--- config.mk ---
export PLATFORM = ihp-sg13g2
export DESIGN_NAME = sys_sequencer
export DESIGN_NICKNAME = d
export VERILOG_FILES = /design/src/rtl/sys_sequencer.sv
export SDC_FILE = /design/constraint.sdc
export NUM_CORES = 1
export LEC_CHECK = 0
export ABC_AREA = 1
export BUFFER_PORTS_ARGS = -buffer_cell sg13g2_buf_2
export CAP_MARGIN = 20
export CORE_MARGIN = 25
export CORE_UTILIZATION = 30
export CTS_CLUSTER_DIAMETER = 30
export DETAILED_ROUTE_END_ITERATION = 8
export PLACE_DENSITY_LB_ADDON = 0.05
export SYNTH_ARGS = -nofsm -noshare
export SYNTH_HDL_FRONTEND = slang
export SYNTH_SLANG_ARGS = --single-unit
--- constraint.sdc ---
create_clock -name clk -period 1.6 [get_ports clk]
set_input_delay 0.08 -clock clk [delete_from_list [all_inputs] [get_ports clk]]
set_output_delay 0.08 -clock clk [all_outputs]
set_load 0.05 [all_outputs]
--- src/rtl/sys_sequencer.sv ---
// Control sequencer for a ROWS x COLS systolic array. A job runs in four phases:
// weight load, activation stream, pipeline drain, then a one-cycle completion pulse.
module sys_sequencer #(
  parameter int ROWS    = 5,
  parameter int COLS    = 3,
  parameter int NUM_VEC = 8,
  localparam int W_AW   = (ROWS > 1) ? $clog2(ROWS) : 1,
  localparam int A_AW   = (NUM_VEC > 1) ? $clog2(NUM_VEC) : 1
) (
  input  logic            clk,
  input  logic            rst,
  input  logic            start,
  output logic            busy,
  output logic            ready,
  output logic            acc_clr,
  output logic            w_load,
  output logic [W_AW-1:0] w_addr,
  output logic            a_valid,
  output logic [A_AW-1:0] a_addr,
  output logic            out_valid,
  output logic [A_AW-1:0] out_addr
);

  localparam int PIPE_LAT = ROWS + COLS - 1;
  // One phase counter serves every state; wide enough to also hold the
  // position inside the combined stream+drain window.
  localparam int CW = $clog2(ROWS + NUM_VEC + PIPE_LAT + 1);

  localparam logic [CW-1:0] ROWS_LAST = CW'(ROWS - 1);
  localparam logic [CW-1:0] VEC_LAST  = CW'(NUM_VEC - 1);
  localparam logic [CW-1:0] PIPE_LAST = CW'(PIPE_LAT - 1);
  localparam logic [CW-1:0] VEC_N     = CW'(NUM_VEC);
  localparam logic [CW-1:0] PIPE_N    = CW'(PIPE_LAT);

  typedef enum logic [2:0] {
    S_IDLE,
    S_LOAD_W,
    S_STREAM,
    S_DRAIN,
    S_DONE
  } state_t;

  state_t          state, state_nx;
  logic [CW-1:0]   cnt, cnt_nx;

  logic            busy_d, ready_d, acc_clr_d, w_load_d, a_valid_d, out_valid_d;
  logic [W_AW-1:0] w_addr_d;
  logic [A_AW-1:0] a_addr_d, out_addr_d;
  logic [CW-1:0]   pos_nx;
  logic            in_window;

  // NOTE: sequential state uses non-blocking assignments so every flop samples
  // the pre-edge values; blocking here would create order-dependent races.
  always_ff @(posedge clk) begin
    if (rst) begin
      state <= S_IDLE;
      cnt   <= '0;
    end else begin
      state <= state_nx;
      cnt   <= cnt_nx;
    end
  end

  // NOTE: every variable gets a default at the top of the block so no path
  // through the case leaves it unassigned, which would infer a latch.
  always_comb begin
    state_nx = state;
    cnt_nx   = '0;
    unique case (state)
      S_IDLE:   if (start) state_nx = S_LOAD_W;
      S_LOAD_W: if (cnt == ROWS_LAST) state_nx = S_STREAM;
                else                  cnt_nx   = cnt + CW'(1);
      S_STREAM: if (cnt == VEC_LAST)  state_nx = S_DRAIN;
                else                  cnt_nx   = cnt + CW'(1);
      S_DRAIN:  if (cnt == PIPE_LAST) state_nx = S_DONE;
                else                  cnt_nx   = cnt + CW'(1);
      S_DONE:   state_nx = S_IDLE;
      default:  state_nx = S_IDLE;
    endcase
  end

  // Outputs are decoded from the next state and then registered, so each
  // output flop already holds the value for the cycle the state register enters.
  always_comb begin
    busy_d      = (state_nx != S_IDLE);
    ready_d     = 1'b0;
    acc_clr_d   = 1'b0;
    w_load_d    = 1'b0;
    w_addr_d    = '0;
    a_valid_d   = 1'b0;
    a_addr_d    = '0;
    out_valid_d = 1'b0;
    out_addr_d  = '0;
    pos_nx      = '0;
    in_window   = 1'b0;
    unique case (state_nx)
      S_LOAD_W: begin
        w_load_d  = 1'b1;
        w_addr_d  = W_AW'(cnt_nx);
        acc_clr_d = (cnt_nx == '0);
      end
      S_STREAM: begin
        a_valid_d = 1'b1;
        a_addr_d  = A_AW'(cnt_nx);
        pos_nx    = cnt_nx;
        in_window = 1'b1;
      end
      S_DRAIN: begin
        pos_nx    = VEC_N + cnt_nx;
        in_window = 1'b1;
      end
      S_DONE:   ready_d = 1'b1;
      default:  ;
    endcase
    // Results emerge PIPE_LAT cycles behind the activations, so the result
    // window is the last NUM_VEC cycles of stream+drain.
    if (in_window && (pos_nx >= PIPE_N)) begin
      out_valid_d = 1'b1;
      out_addr_d  = A_AW'(pos_nx - PIPE_N);
    end
  end

  always_ff @(posedge clk) begin
    if (rst) begin
      busy      <= 1'b0;
      ready     <= 1'b0;
      acc_clr   <= 1'b0;
      w_load    <= 1'b0;
      w_addr    <= '0;
      a_valid   <= 1'b0;
      a_addr    <= '0;
      out_valid <= 1'b0;
      out_addr  <= '0;
    end else begin
      busy      <= busy_d;
      ready     <= ready_d;
      acc_clr   <= acc_clr_d;
      w_load    <= w_load_d;
      w_addr    <= w_addr_d;
      a_valid   <= a_valid_d;
      a_addr    <= a_addr_d;
      out_valid <= out_valid_d;
      out_addr  <= out_addr_d;
    end
  end

  // Weight load and activation streaming are mutually exclusive phases.
  a_no_overlap: assert property (@(posedge clk) disable iff (rst) !(w_load && a_valid));
  a_ready_idle: assert property (@(posedge clk) disable iff (rst) ready |-> !(w_load || a_valid || out_valid));

endmodule

# --- After elaboration in Yosys (flattened, before gate mapping) ---
# Cells that the tools add are included.
word_totals:
  register_bits: 23
  output_inout_bits: 15
  input_bits: 3
op_classes:
  n_lt_le_gt_ge: 1
  muxes: 15
  reduce_logical: 8
  bitwise_logic: 3
  addsub: 3
  n_eq_ne: 10
op_table:
  columns: ["operator", "n"]
  rows:
  - ["5-bit by 3-bit == test with 1-bit output, second input constant", 3]
  - ["5-bit two-way mux", 3]
  - ["5-bit one-hot mux with 3 select lines", 1]
  - ["3-bit by 2-bit == test with 1-bit output, second input constant", 4]
  - ["3-bit two-way mux", 4]
  - ["3-bit one-hot mux with 4 select lines", 1]
  - ["5-bit one-hot mux with 2 select lines", 1]
  - ["2-bit OR reduction", 4]
  - ["3-bit by 1-bit == test with 1-bit output, second input constant", 2]
  - ["4-bit by 5-bit adder with 5-bit output, first input constant", 1]
  - ["5-bit by 1-bit adder with 5-bit output, second input constant", 1]
  - ["5-bit by 3-bit >= comparator with 1-bit output, second input constant", 1]
  - ["5-bit logical NOT", 1]
  - ["1-bit two-way mux", 5]
  - ["3-bit == test, second input constant", 1]
  - ["3-bit logical NOT", 1]
  - ["1-bit inverter", 3]
  - ["3-bit nonzero test", 1]
  - ["3-bit subtractor, second input constant", 1]
  - ["1-bit logical AND", 1]

# --- Depth between registers and ports, before layout ---
# Gate-level depths: netlist of run 1.
logic_depth:
  word_depth: 9
  depth_mapped: 11

# --- Worst setup path before layout of run 1 ---
# No wires, ideal clock.
synth_path:
  path_type: "reg2reg"
  start: "reg state[2]"
  end: "reg acc_clr"
  arrival_time_ps: 932
  path_slack_ps: 546
  path_buffers: 0
  stages_incl_launch_ff: 10
  path_cell_list: "dfrbpq_1 > inv_1 > nand2_2 > nor2_1 > nand2_1 > nand2_1 > nand2_1 > inv_1 > nand3_1 > nor2_1"
synth_between:
  elab_chain_len: 5
  word_cells_on_any_way: 14
synth_lines:
  columns: ["item", "line_no", "source"]
  rows:
  - ["start: declaration", "43", "state_t state, state_nx;"]
  - ["start signal: assignment", "59", "state <= state_nx;"]
  - ["3-bit by 2-bit == test with 1-bit output (tied with other cells)", "69", "unique case (state)"]
  - ["3-bit one-hot mux with 4 select lines", "69", null]
  - ["3-bit by 1-bit == test with 1-bit output", "96", "unique case (state_nx)"]
  - ["1-bit inverter (no line)", null, null]
  - ["2-bit OR reduction (no line)", null, null]
  - ["end signal: assignment", "137", "acc_clr <= acc_clr_d;"]
  - ["end: declaration", "15", "output logic acc_clr,"]
# Parallel ways exist; a longest one is shown, timed or not.
# A chain may end at the register's enable or synchronous reset.

# --- Worst setup path after layout of run 1 ---
layout_path:
  start: "reg cnt[1]"
  end: "reg acc_clr"
layout_between:
  elab_chain_len: 6
  word_cells_on_any_way: 16
layout_lines:
  columns: ["item", "line_no", "source"]
  rows:
  - ["start: declaration", "44", "logic [CW-1:0] cnt, cnt_nx;"]
  - ["start signal: assignment", "60", "cnt <= cnt_nx;"]
  - ["parallel branches: the longest is 6 deep, another holds 5-bit by 1-bit adder with 5-bit output", null, null]
# Several ways; the timed one is not identified.

==> results_dict.tcl, run 1 <==
set metrics [dict create \
    post_cts_resize_count 0 \
    cts_buffers 5 \
    cts_hold_buffers 0 \
    path_class "flip-flop to flip-flop" \
    initial_utilization_pct 31.40 \
    cap_violations 0 \
    placed_cells 153 \
    track_usage_pct 2.811 \
    internal-power_w 0.0008877 \
    ir_drop_mv 1.938 \
    drv_fanout 0 \
    cp.arrival_ps 1220 \
    clock_latency_ps 190 \
    seq_area_sq_mm 0.001078 \
    postCtsSetupBuffers 0 \
    syn-mean-instance-area_sq_um 15.95 \
    post_drt_via_cell_ratio 4.581 \
    min_path_type "primary input to flip-flop" \
    final_cell_mix "nor2_1 (22), dfrbpq_1 (22), tiehi (22)" \
    cts_buffer_depth 2 \
    vias 733 \
    setup_tns_ps 0 \
    ant_nets 0 \
    area_growth_pct 21.27 \
    syn_inst 115 \
    outcome "completed" \
    drt_iter0_drc 38 \
    nFillCells 390 \
    grt_max_degree 9 \
    p_per_area_mw_per_mm2 471.4 \
    cp_max_fo 4 \
    cts-root-buf "buf_4" \
    power_frac_seq_pct 72.4 \
    fin_skew_ps 3.337 \
    dp_slack_ps 452.3 \
    fp-row-count 20 \
    min_period_ps 1151 \
    leakage_nw 231.3 \
    yosys_warnings 1 \
    yosysSeqAreaShare_pct 58.75 \
    cp.required_ps 1670 \
    clkSinkCount 22 \
    n_antenna_cell 0 \
    dieArea_sq_mm 0.01643 \
    relSlewSlack_pct 91.13 \
    fin_util_pct 38.07 \
    finalHoldViolCount 0 \
    crit_path_start_kind "flip-flop" \
    place.port_buffers 17 \
    drv_slew 0 \
    fmax_mhz 868.9 \
    grt_pass1_wl_mm 4.680 \
    dp_hpwl_mm 2.412 \
    setup_viol 0 \
    cts_tree "built" \
    stdcell_count 160 \
    drt_wl_total_mm 2.983 \
    clkPwrFrac_pct 22.7 \
    routedWlPerCell_um 18.64 \
    comb_power_share_pct 4.9 \
    setup_slack_ps 449.2 \
    fin_nets 163 \
    fp.dieW_um 128.2 \
    synth_seq_cells 22 \
    reg2reg_depth 8 \
    worst_pin_slew_ps 222.5 \
    finalCritPeriodShare_pct 71.93 \
    drcViolationCount 0 \
    cts.clk_slew.worst_paths_ps 40 \
    swShare_pct 15.32 \
    routabilityCongestion 0.4869 \
    synthDistinctLibCells 18 \
    io_pins 18 \
    end_kind "flip-flop" \
    antenna_found_initial 0 \
    grt_pass1_vias 748 \
    fp.dieH_um 128.2 \
    syn_area_sq_mm 0.001834 \
    grt_setup_unrepaired "no" \
    core_area_sq_mm 0.005842 \
    tap-cell-count 0 \
    drive_above_1_share_pct 22.50 \
    drtPass1Iterations 3 \
    hold-path-cell-count 2 \
    p_sw_w 0.0001607 \
    h-tree-depth 2 \
    overflow 0 \
    multi_input_area_sq_um 635.0 \
]
worst max-delay path, stage by stage (launching register included):
cell and delay (ps):
dfrbpq_1 240, inv_2 70, nor2_1 120, nand2_2 90, nand2_2 50, nand2_2 80, o21ai_1 220, nand3_1 120
nor2_1 60
cell families (layout without fill, tap and decap cells):
family	after synthesis	count (layout)	share of synthesized area, %
AO/OA/AOI/OAI	6	6	2.967
XOR/XNOR	3	3	2.374
buffers and inverters	19	43	6.231
flip-flops	22	22	58.75
other	1	22	0.3956
AND/OR/NAND/NOR	64	64	29.28
power by group through the flow:
stage / registers (W) / clock network (W) / logic (W)
after floorplan: 0.000781 / 0 / 0.0000239
after global placement: 0.000768 / 0 / 0.0000522
after detailed placement: 0.000769 / 0 / 0.0000518
after CTS: 0.000759 / 0.000255 / 0.0000519
after global routing: 0.000758 / 0.000277 / 0.0000581
final: 0.000759 / 0.000238 / 0.0000512
worst paths after layout:
kind	startpoint	endpoint	slack, ps
max	cnt[1]$_SDFF_PP0_	acc_clr$_SDFF_PP0_	450
min	rst	cnt[4]$_SDFF_PP0_	80
max reg2reg	cnt[1]$_SDFF_PP0_	acc_clr$_SDFF_PP0_	450
min reg2reg	state[0]$_SDFF_PP0_	state[2]$_SDFF_PP0_	370
sequential cells by signal, indices dropped and copies added (netlist names), 3 cells and up:
register  flops
state         3
w_addr        3
cnt           5
a_addr        3
out_addr      3
area by class of cell:
class	count	area share, %
timing repair buffer	17	6.933
tie	22	7.178
sequential	22	48.45
clock buffer	5	3.263
clock inverter	2	0.4894
multi-input combinational	73	28.55
inverter	19	5.139
metal layers:
layer   global-route usage (%)  wire [um]  vias to the layer above
Metal2                   6.922       1669                      289
Metal5                       0          0                        -
Metal1                       -          -                      434
Metal4                       0         22                        0
Metal3                   4.587       1291                       10
synthesized netlist by cell type:
master,n,share of area [%]
inv_4,1,0.59
xor2_1,1,0.79
nand2b_1,2,0.99
o21ai_1,4,2.0
nand2_1,19,7.5
nor2_1,22,8.7
inv_1,15,4.5
nor2b_1,4,2.0
a21oi_1,2,0.99
dfrbpq_1,22,59
inv_2,3,1.2
xnor2_1,2,1.6
nor4_1,1,0.59
nor2_2,2,1.2
nor3_2,2,1.8
nand2_2,6,3.6
tiehi,1,0.40
nand3_1,6,3.0
stage by stage:
step | power (W) | cell area, sq um | hold slack, ps
floorplan | 0.0008047 | 1987 | 135.9
global placement | 0.0008206 | 2141 | 294.8
CTS | 0.001065 | 2224 | 73.20
global route | 0.001093 | 2224 | 73.17
finish | 0.001049 | 2224 | 79.90
detailed placement | 0.0008205 | 2141 | 286.4
Note: power is estimated with default switching activity, not from simulation.
==> inputs of run 2 (changes only) <==
- clock period: 1.6 -> 1.01 ns (I/O delays scaled with it)
==> run 2 against run 1 <==
Largest cell class unchanged. Critical path depth grew 5. Utilization up 7.0 points. Clock-buffer cell count up 1. Sequential cell count unchanged. The flow now finishes with violations (setup timing). First-iteration DRC count decreased by 42%. Critical endpoint is now out_addr[1]$_SDFF_PP0_.
==> results_dict.tcl, run 2 (synthesized netlist as in run 1, its figures left out) <==
set metrics [dict create \
    outcome "finished, violations left" \
    violations "setup timing" \
    path_delay_family "simple AND/OR/NAND/NOR gates" \
    cp_common_cell "nand2_2" \
    leakage_nw 208.7 \
    drt_iter0_drc 22 \
    antenna_found_initial 0 \
    final_cell_mix "buf_1 (28), tiehi (22), buf_2 (21)" \
    clkSinkCount 22 \
    cts-root-buf "buf_4" \
    drv_fanout 0 \
    io_pins 18 \
    routabilityCongestion 0.4880 \
    fin_util_pct 45.06 \
    core_area_sq_mm 0.005842 \
    area_growth_pct 43.52 \
    cap_violations 0 \
    grt_max_degree 9 \
    dp_hpwl_mm 2.605 \
    cts_buffer_depth 2 \
    h-tree-depth 2 \
    drv_slew 0 \
    cts_buffers 5 \
    cp.buffers_inverters 3 \
    largest_reg_flops 5 \
    dieArea_sq_mm 0.01643 \
    overflow 0 \
    ant_nets 0 \
    relSlewSlack_pct 92.64 \
    drtPass1Iterations 3 \
    drt_wl_total_mm 3.310 \
    vias 859 \
    stdcell_count 194 \
    fp.dieW_um 128.2 \
    seq_area_sq_mm 0.001087 \
    nFillCells 385 \
    crit_path_start_kind "flip-flop" \
    place.port_buffers 17 \
    min_period_ps 1041 \
    grt_setup_unrepaired "yes" \
    cts.clk_slew.worst_paths_ps 40 \
    min_path_type "primary input to flip-flop" \
    fp.dieH_um 128.2 \
    drive_above_1_share_pct 40.72 \
    clock_latency_ps 190 \
    finalHoldViolCount 0 \
    fmax_mhz 960.4 \
    setup_slack_ps -31.28 \
    crit_chain "inv_4, buf_2, nor2_2, buf_1, nand2_2, nand2_2, nand2_2, nor2b_2, nand2_2, nand2_2, nand2_2, nand2_2, nor2b_1" \
    grt_pass1_wl_mm 5.176 \
    multi_input_area_sq_um 734.8 \
    p_per_area_mw_per_mm2 647.5 \
    end_kind "flip-flop" \
    post_drt_via_cell_ratio 4.428 \
    initial_utilization_pct 31.40 \
    setup_tns_ps -171.9 \
    fin_skew_ps 5.257 \
    cp.required_ps 1090 \
    cts_tree "built" \
    cp_slowest_stage_delay_ps 200 \
    path_class "flip-flop to flip-flop" \
    final_common_cell "buf_1" \
    top_register "cnt" \
    drcViolationCount 0 \
    cp_max_fo 4 \
    setup_viol 10 \
    ir_drop_mv 5.089 \
    slowest_stage "dfrbpq_2" \
    worst_pin_slew_ps 184.6 \
    finalCritPeriodShare_pct 103.1 \
    track_usage_pct 3.013 \
    finalPower_w 0.001705 \
    cp.arrival_ps 1120 \
    placed_cells 177 \
    routedWlPerCell_um 17.06 \
    n_antenna_cell 0 \
    tap-cell-count 0 \
    fp-row-count 20 \
    hold_slack_ps 58.37 \
    grt_pass1_vias 902 \
    fin_nets 196 \
]
run 2: cell count changes in the layout (fill, tap and decap cells not counted), moves of 4 or more:
cell / previous run / this run
buf_1: 0 / 28
nand2_1: 19 / 5
nand2_2: 6 / 20
nor2_1: 22 / 11
nor2_2: 2 / 13
dfrbpq_1: 22 / 17
dfrbpq_2: 0 / 5
inv_1: 17 / 12
buf_2: 17 / 21
inv_2: 3 / 7
run 2: final timing paths:
kind | from | to | slack (ps) | cells after the start
worst max register to register | cnt[2]$_SDFF_PP0_ | out_addr[1]$_SDFF_PP0_ | -30 | 13
worst max-delay path | cnt[2]$_SDFF_PP0_ | out_addr[1]$_SDFF_PP0_ | -30 | 13
worst min-delay path | rst | cnt[3]$_SDFF_PP0_ | 60 | 2
worst min register to register | state[0]$_SDFF_PP0_ | state[2]$_SDFF_PP0_ | 430 | 3
run 2: cell type report:
type | instances | share of cell area (%)
tie cells | 22 | 6.065
clock inverters | 2 | 0.4135
clock buffers | 6 | 3.032
inverters | 19 | 4.824
repair buffers | 50 | 16.47
flip-flops and latches | 22 | 41.28
multi-input cells | 73 | 27.91
run 2: where the power goes:
part / total, W / switching [W] / internal, W
clock network: 0.000382 / 0.000183 / 0.000199
logic: 0.000117 / 0.0000743 / 0.0000427
registers: 0.00121 / 0.00000570 / 0.00120
total: 0.00170 / 0.000263 / 0.00144
run 2: metal layers:
metal / part of all wire (%) / GRT usage (%) / wire length (um) / vias to the layer above
Metal5: 0 / 0 / 0 / -
Metal4: 0.79 / 0 / 26 / 0
Metal3: 42 / 4.853 / 1402 / 6
Metal2: 57 / 7.501 / 1881 / 348
Metal1: - / - / - / 505
run 2: through the flow:
step	cell area, sq um	setup WS, ps
6_report	2633	-31.28
5_1_grt	2633	-121.6
4_1_cts	2520	-27.27
3_5_place_dp	2317	-101.5
3_3_place_gp	2317	-70.62
2_1_floorplan	1989	25.41
run 2: repair_timing:
item	in CTS	in global routing
gates resized for setup	25	20
gates cloned	0	0
pin swaps	14	10
setup buffers	5	4
setup endpoints to repair	13	19
hold buffers	0	0
==> inputs of run 3 (changes only) <==
- CELL_PAD_IN_SITES_DETAIL_PLACEMENT: default -> 0
- CELL_PAD_IN_SITES_GLOBAL_PLACEMENT: default -> 1
- CORE_MARGIN: 25 -> default
- SKIP_CTS_REPAIR_TIMING: default -> 1
==> run 3 against run 2 <==
The run still ends with setup timing unresolved. Critical path type unchanged. Routed wire length down 5.6%. Setup slack worse by 37 ps. Critical path depth down 4. Sequential power about the same. Register-to-register slack worse by 40 ps. Die area down 22%. Global-route usage up 0.78 points.
==> results_dict.tcl, run 3 (synthesized netlist as in run 1, its figures left out) <==
set metrics [dict create \
    cp.required_ps 1070 \
    drive_above_1_share_pct 32.80 \
    crit_chain "inv_4, nor3_2, buf_1, nand2_2, o21ai_1, nand2_1, nand2_2, nand2_2, nor2b_1" \
    holdPathEnd "cnt[0]$_SDFF_PP0_" \
    cts-root-buf "buf_4" \
    drtPass1Iterations 4 \
    cp_common_cell "nand2_2" \
    clock_latency_ps 190 \
    finalHoldViolCount 0 \
    place.port_buffers 17 \
    relSlewSlack_pct 94.23 \
    cp.buffers_inverters 2 \
    reg2reg_depth 9 \
    initial_utilization_pct 31.20 \
    crit_path_start_kind "flip-flop" \
    finalPower_w 0.001681 \
    slowest_stage "dfrbpq_2" \
    drv_slew 0 \
    wl_metal4_um 35 \
    ir_drop_mv 5.622 \
    r2r_slack_ps -70 \
    cap_violations 0 \
    finalCritPeriodShare_pct 106.8 \
    hold-path-cell-count 2 \
    cp_slowest_stage_delay_ps 200 \
    nFillCells 395 \
    worst_pin_slew_ps 144.6 \
    min_period_ps 1078 \
    multi_input_area_sq_um 709.4 \
    drt_iter0_drc 31 \
    setup_slack_ps -68.39 \
    tap-cell-count 0 \
    fin_skew_ps 8.191 \
    violations "setup timing" \
    dp_hpwl_mm 2.529 \
    min_path_type "primary input to flip-flop" \
    h-tree-depth 2 \
    ant_nets 0 \
    largest_reg_flops 5 \
    fp.dieW_um 113.2 \
    area_growth_pct 37.59 \
    fin_util_pct 42.93 \
    path_class "flip-flop to flip-flop" \
    fp.dieH_um 113.2 \
    core_area_sq_mm 0.005879 \
    io_pins 18 \
    fp-row-count 20 \
    outcome "finished, violations left" \
    leakage_nw 214.0 \
    reg2reg_to "out_addr[2]$_SDFF_PP0_" \
    min_from "rst" \
    cts_tree "built" \
    cp.arrival_ps 1140 \
    cts_buffer_depth 2 \
    drcViolationCount 0 \
    top_register "cnt" \
    routedWlPerCell_um 16.52 \
    seq_area_sq_mm 0.001083 \
    fin_nets 192 \
    setup_tns_ps -389.5 \
    p_per_area_mw_per_mm2 666.0 \
    path_delay_family "simple AND/OR/NAND/NOR gates" \
    dieArea_sq_mm 0.01281 \
    grt_setup_unrepaired "yes" \
    wl_metal3_mm 1.289 \
    setup_viol 9 \
    grt_pass1_wl_mm 5.104 \
    post_drt_via_cell_ratio 4.286 \
    r2r-start "cnt[2]$_SDFF_PP0_" \
    n_antenna_cell 0 \
    track_usage_pct 3.793 \
    overflow 0 \
    cp_max_fo 4 \
    final_common_cell "buf_1" \
    grt_pass1_vias 858 \
    grt_max_degree 9 \
    drt_wl_total_mm 3.123 \
    clkSinkCount 22 \
    cts_buffers 5 \
    end_kind "flip-flop" \
    vias 810 \
    antenna_found_initial 0 \
    wl_metal2_mm 1.798 \
    drv_fanout 0 \
    cts.clk_slew.worst_paths_ps 50 \
    routabilityCongestion 0.4537 \
    final_cell_mix "buf_1 (25), tiehi (22), buf_2 (21)" \
    fmax_mhz 927.3 \
]
-- run 3: through the flow --
step | hold slack (ps) | std cells | cell area, sq um | worst slack [ps]
after floorplan | 106.4 | 136 | 1989 | 25.41
after global placement | 253.2 | 178 | 2328 | -58.85
final | 57.33 | 189 | 2524 | -68.39
after CTS | 41.86 | 185 | 2411 | -88.89
after detailed placement | 255.1 | 178 | 2328 | -64.25
after global routing | 53.60 | 189 | 2524 | -180.6
-- run 3: worst max path at each step --
stage / startpoint / endpoint / slack (ps) / cells after the start
2_1_floorplan: state[2]$_SDFF_PP0_ / acc_clr$_SDFF_PP0_ / 30 / 9
3_3_place_gp: cnt[2]$_SDFF_PP0_ / a_addr[1]$_SDFF_PP0_ / -60 / 10
3_5_place_dp: state[2]$_SDFF_PP0_ / acc_clr$_SDFF_PP0_ / -60 / 9
4_1_cts: state[2]$_SDFF_PP0_ / acc_clr$_SDFF_PP0_ / -90 / 9
5_1_grt: cnt[2]$_SDFF_PP0_ / a_addr[1]$_SDFF_PP0_ / -180 / 8
6_report: cnt[2]$_SDFF_PP0_ / out_addr[2]$_SDFF_PP0_ / -70 / 9
-- run 3: routing by layer --
layer | vias up | track usage, % | share of wire (%)
Metal1 | 491 | - | -
Metal2 | 315 | 9.463 | 58
Metal3 | 4 | 6.105 | 41
Metal4 | 0 | 0 | 1.1
Metal5 | - | 0 | 0
-- run 3: power by group --
| part | total (W) | internal [W] | switching (W) |
|---|---|---|---|
| sequential | 0.00120 | 0.00120 | 0.00000566 |
| combinational | 0.0000981 | 0.0000302 | 0.0000680 |
| clock | 0.000380 | 0.000188 | 0.000191 |
-- run 3: final cells by class --
type | count | area share [%]
inverters | 19 | 4.601
clock buffers | 5 | 2.876
flip-flops and latches | 22 | 42.92
repair buffers | 46 | 14.74
tie cells | 22 | 6.326
multi-input cells | 73 | 28.11
clock inverters | 2 | 0.4313
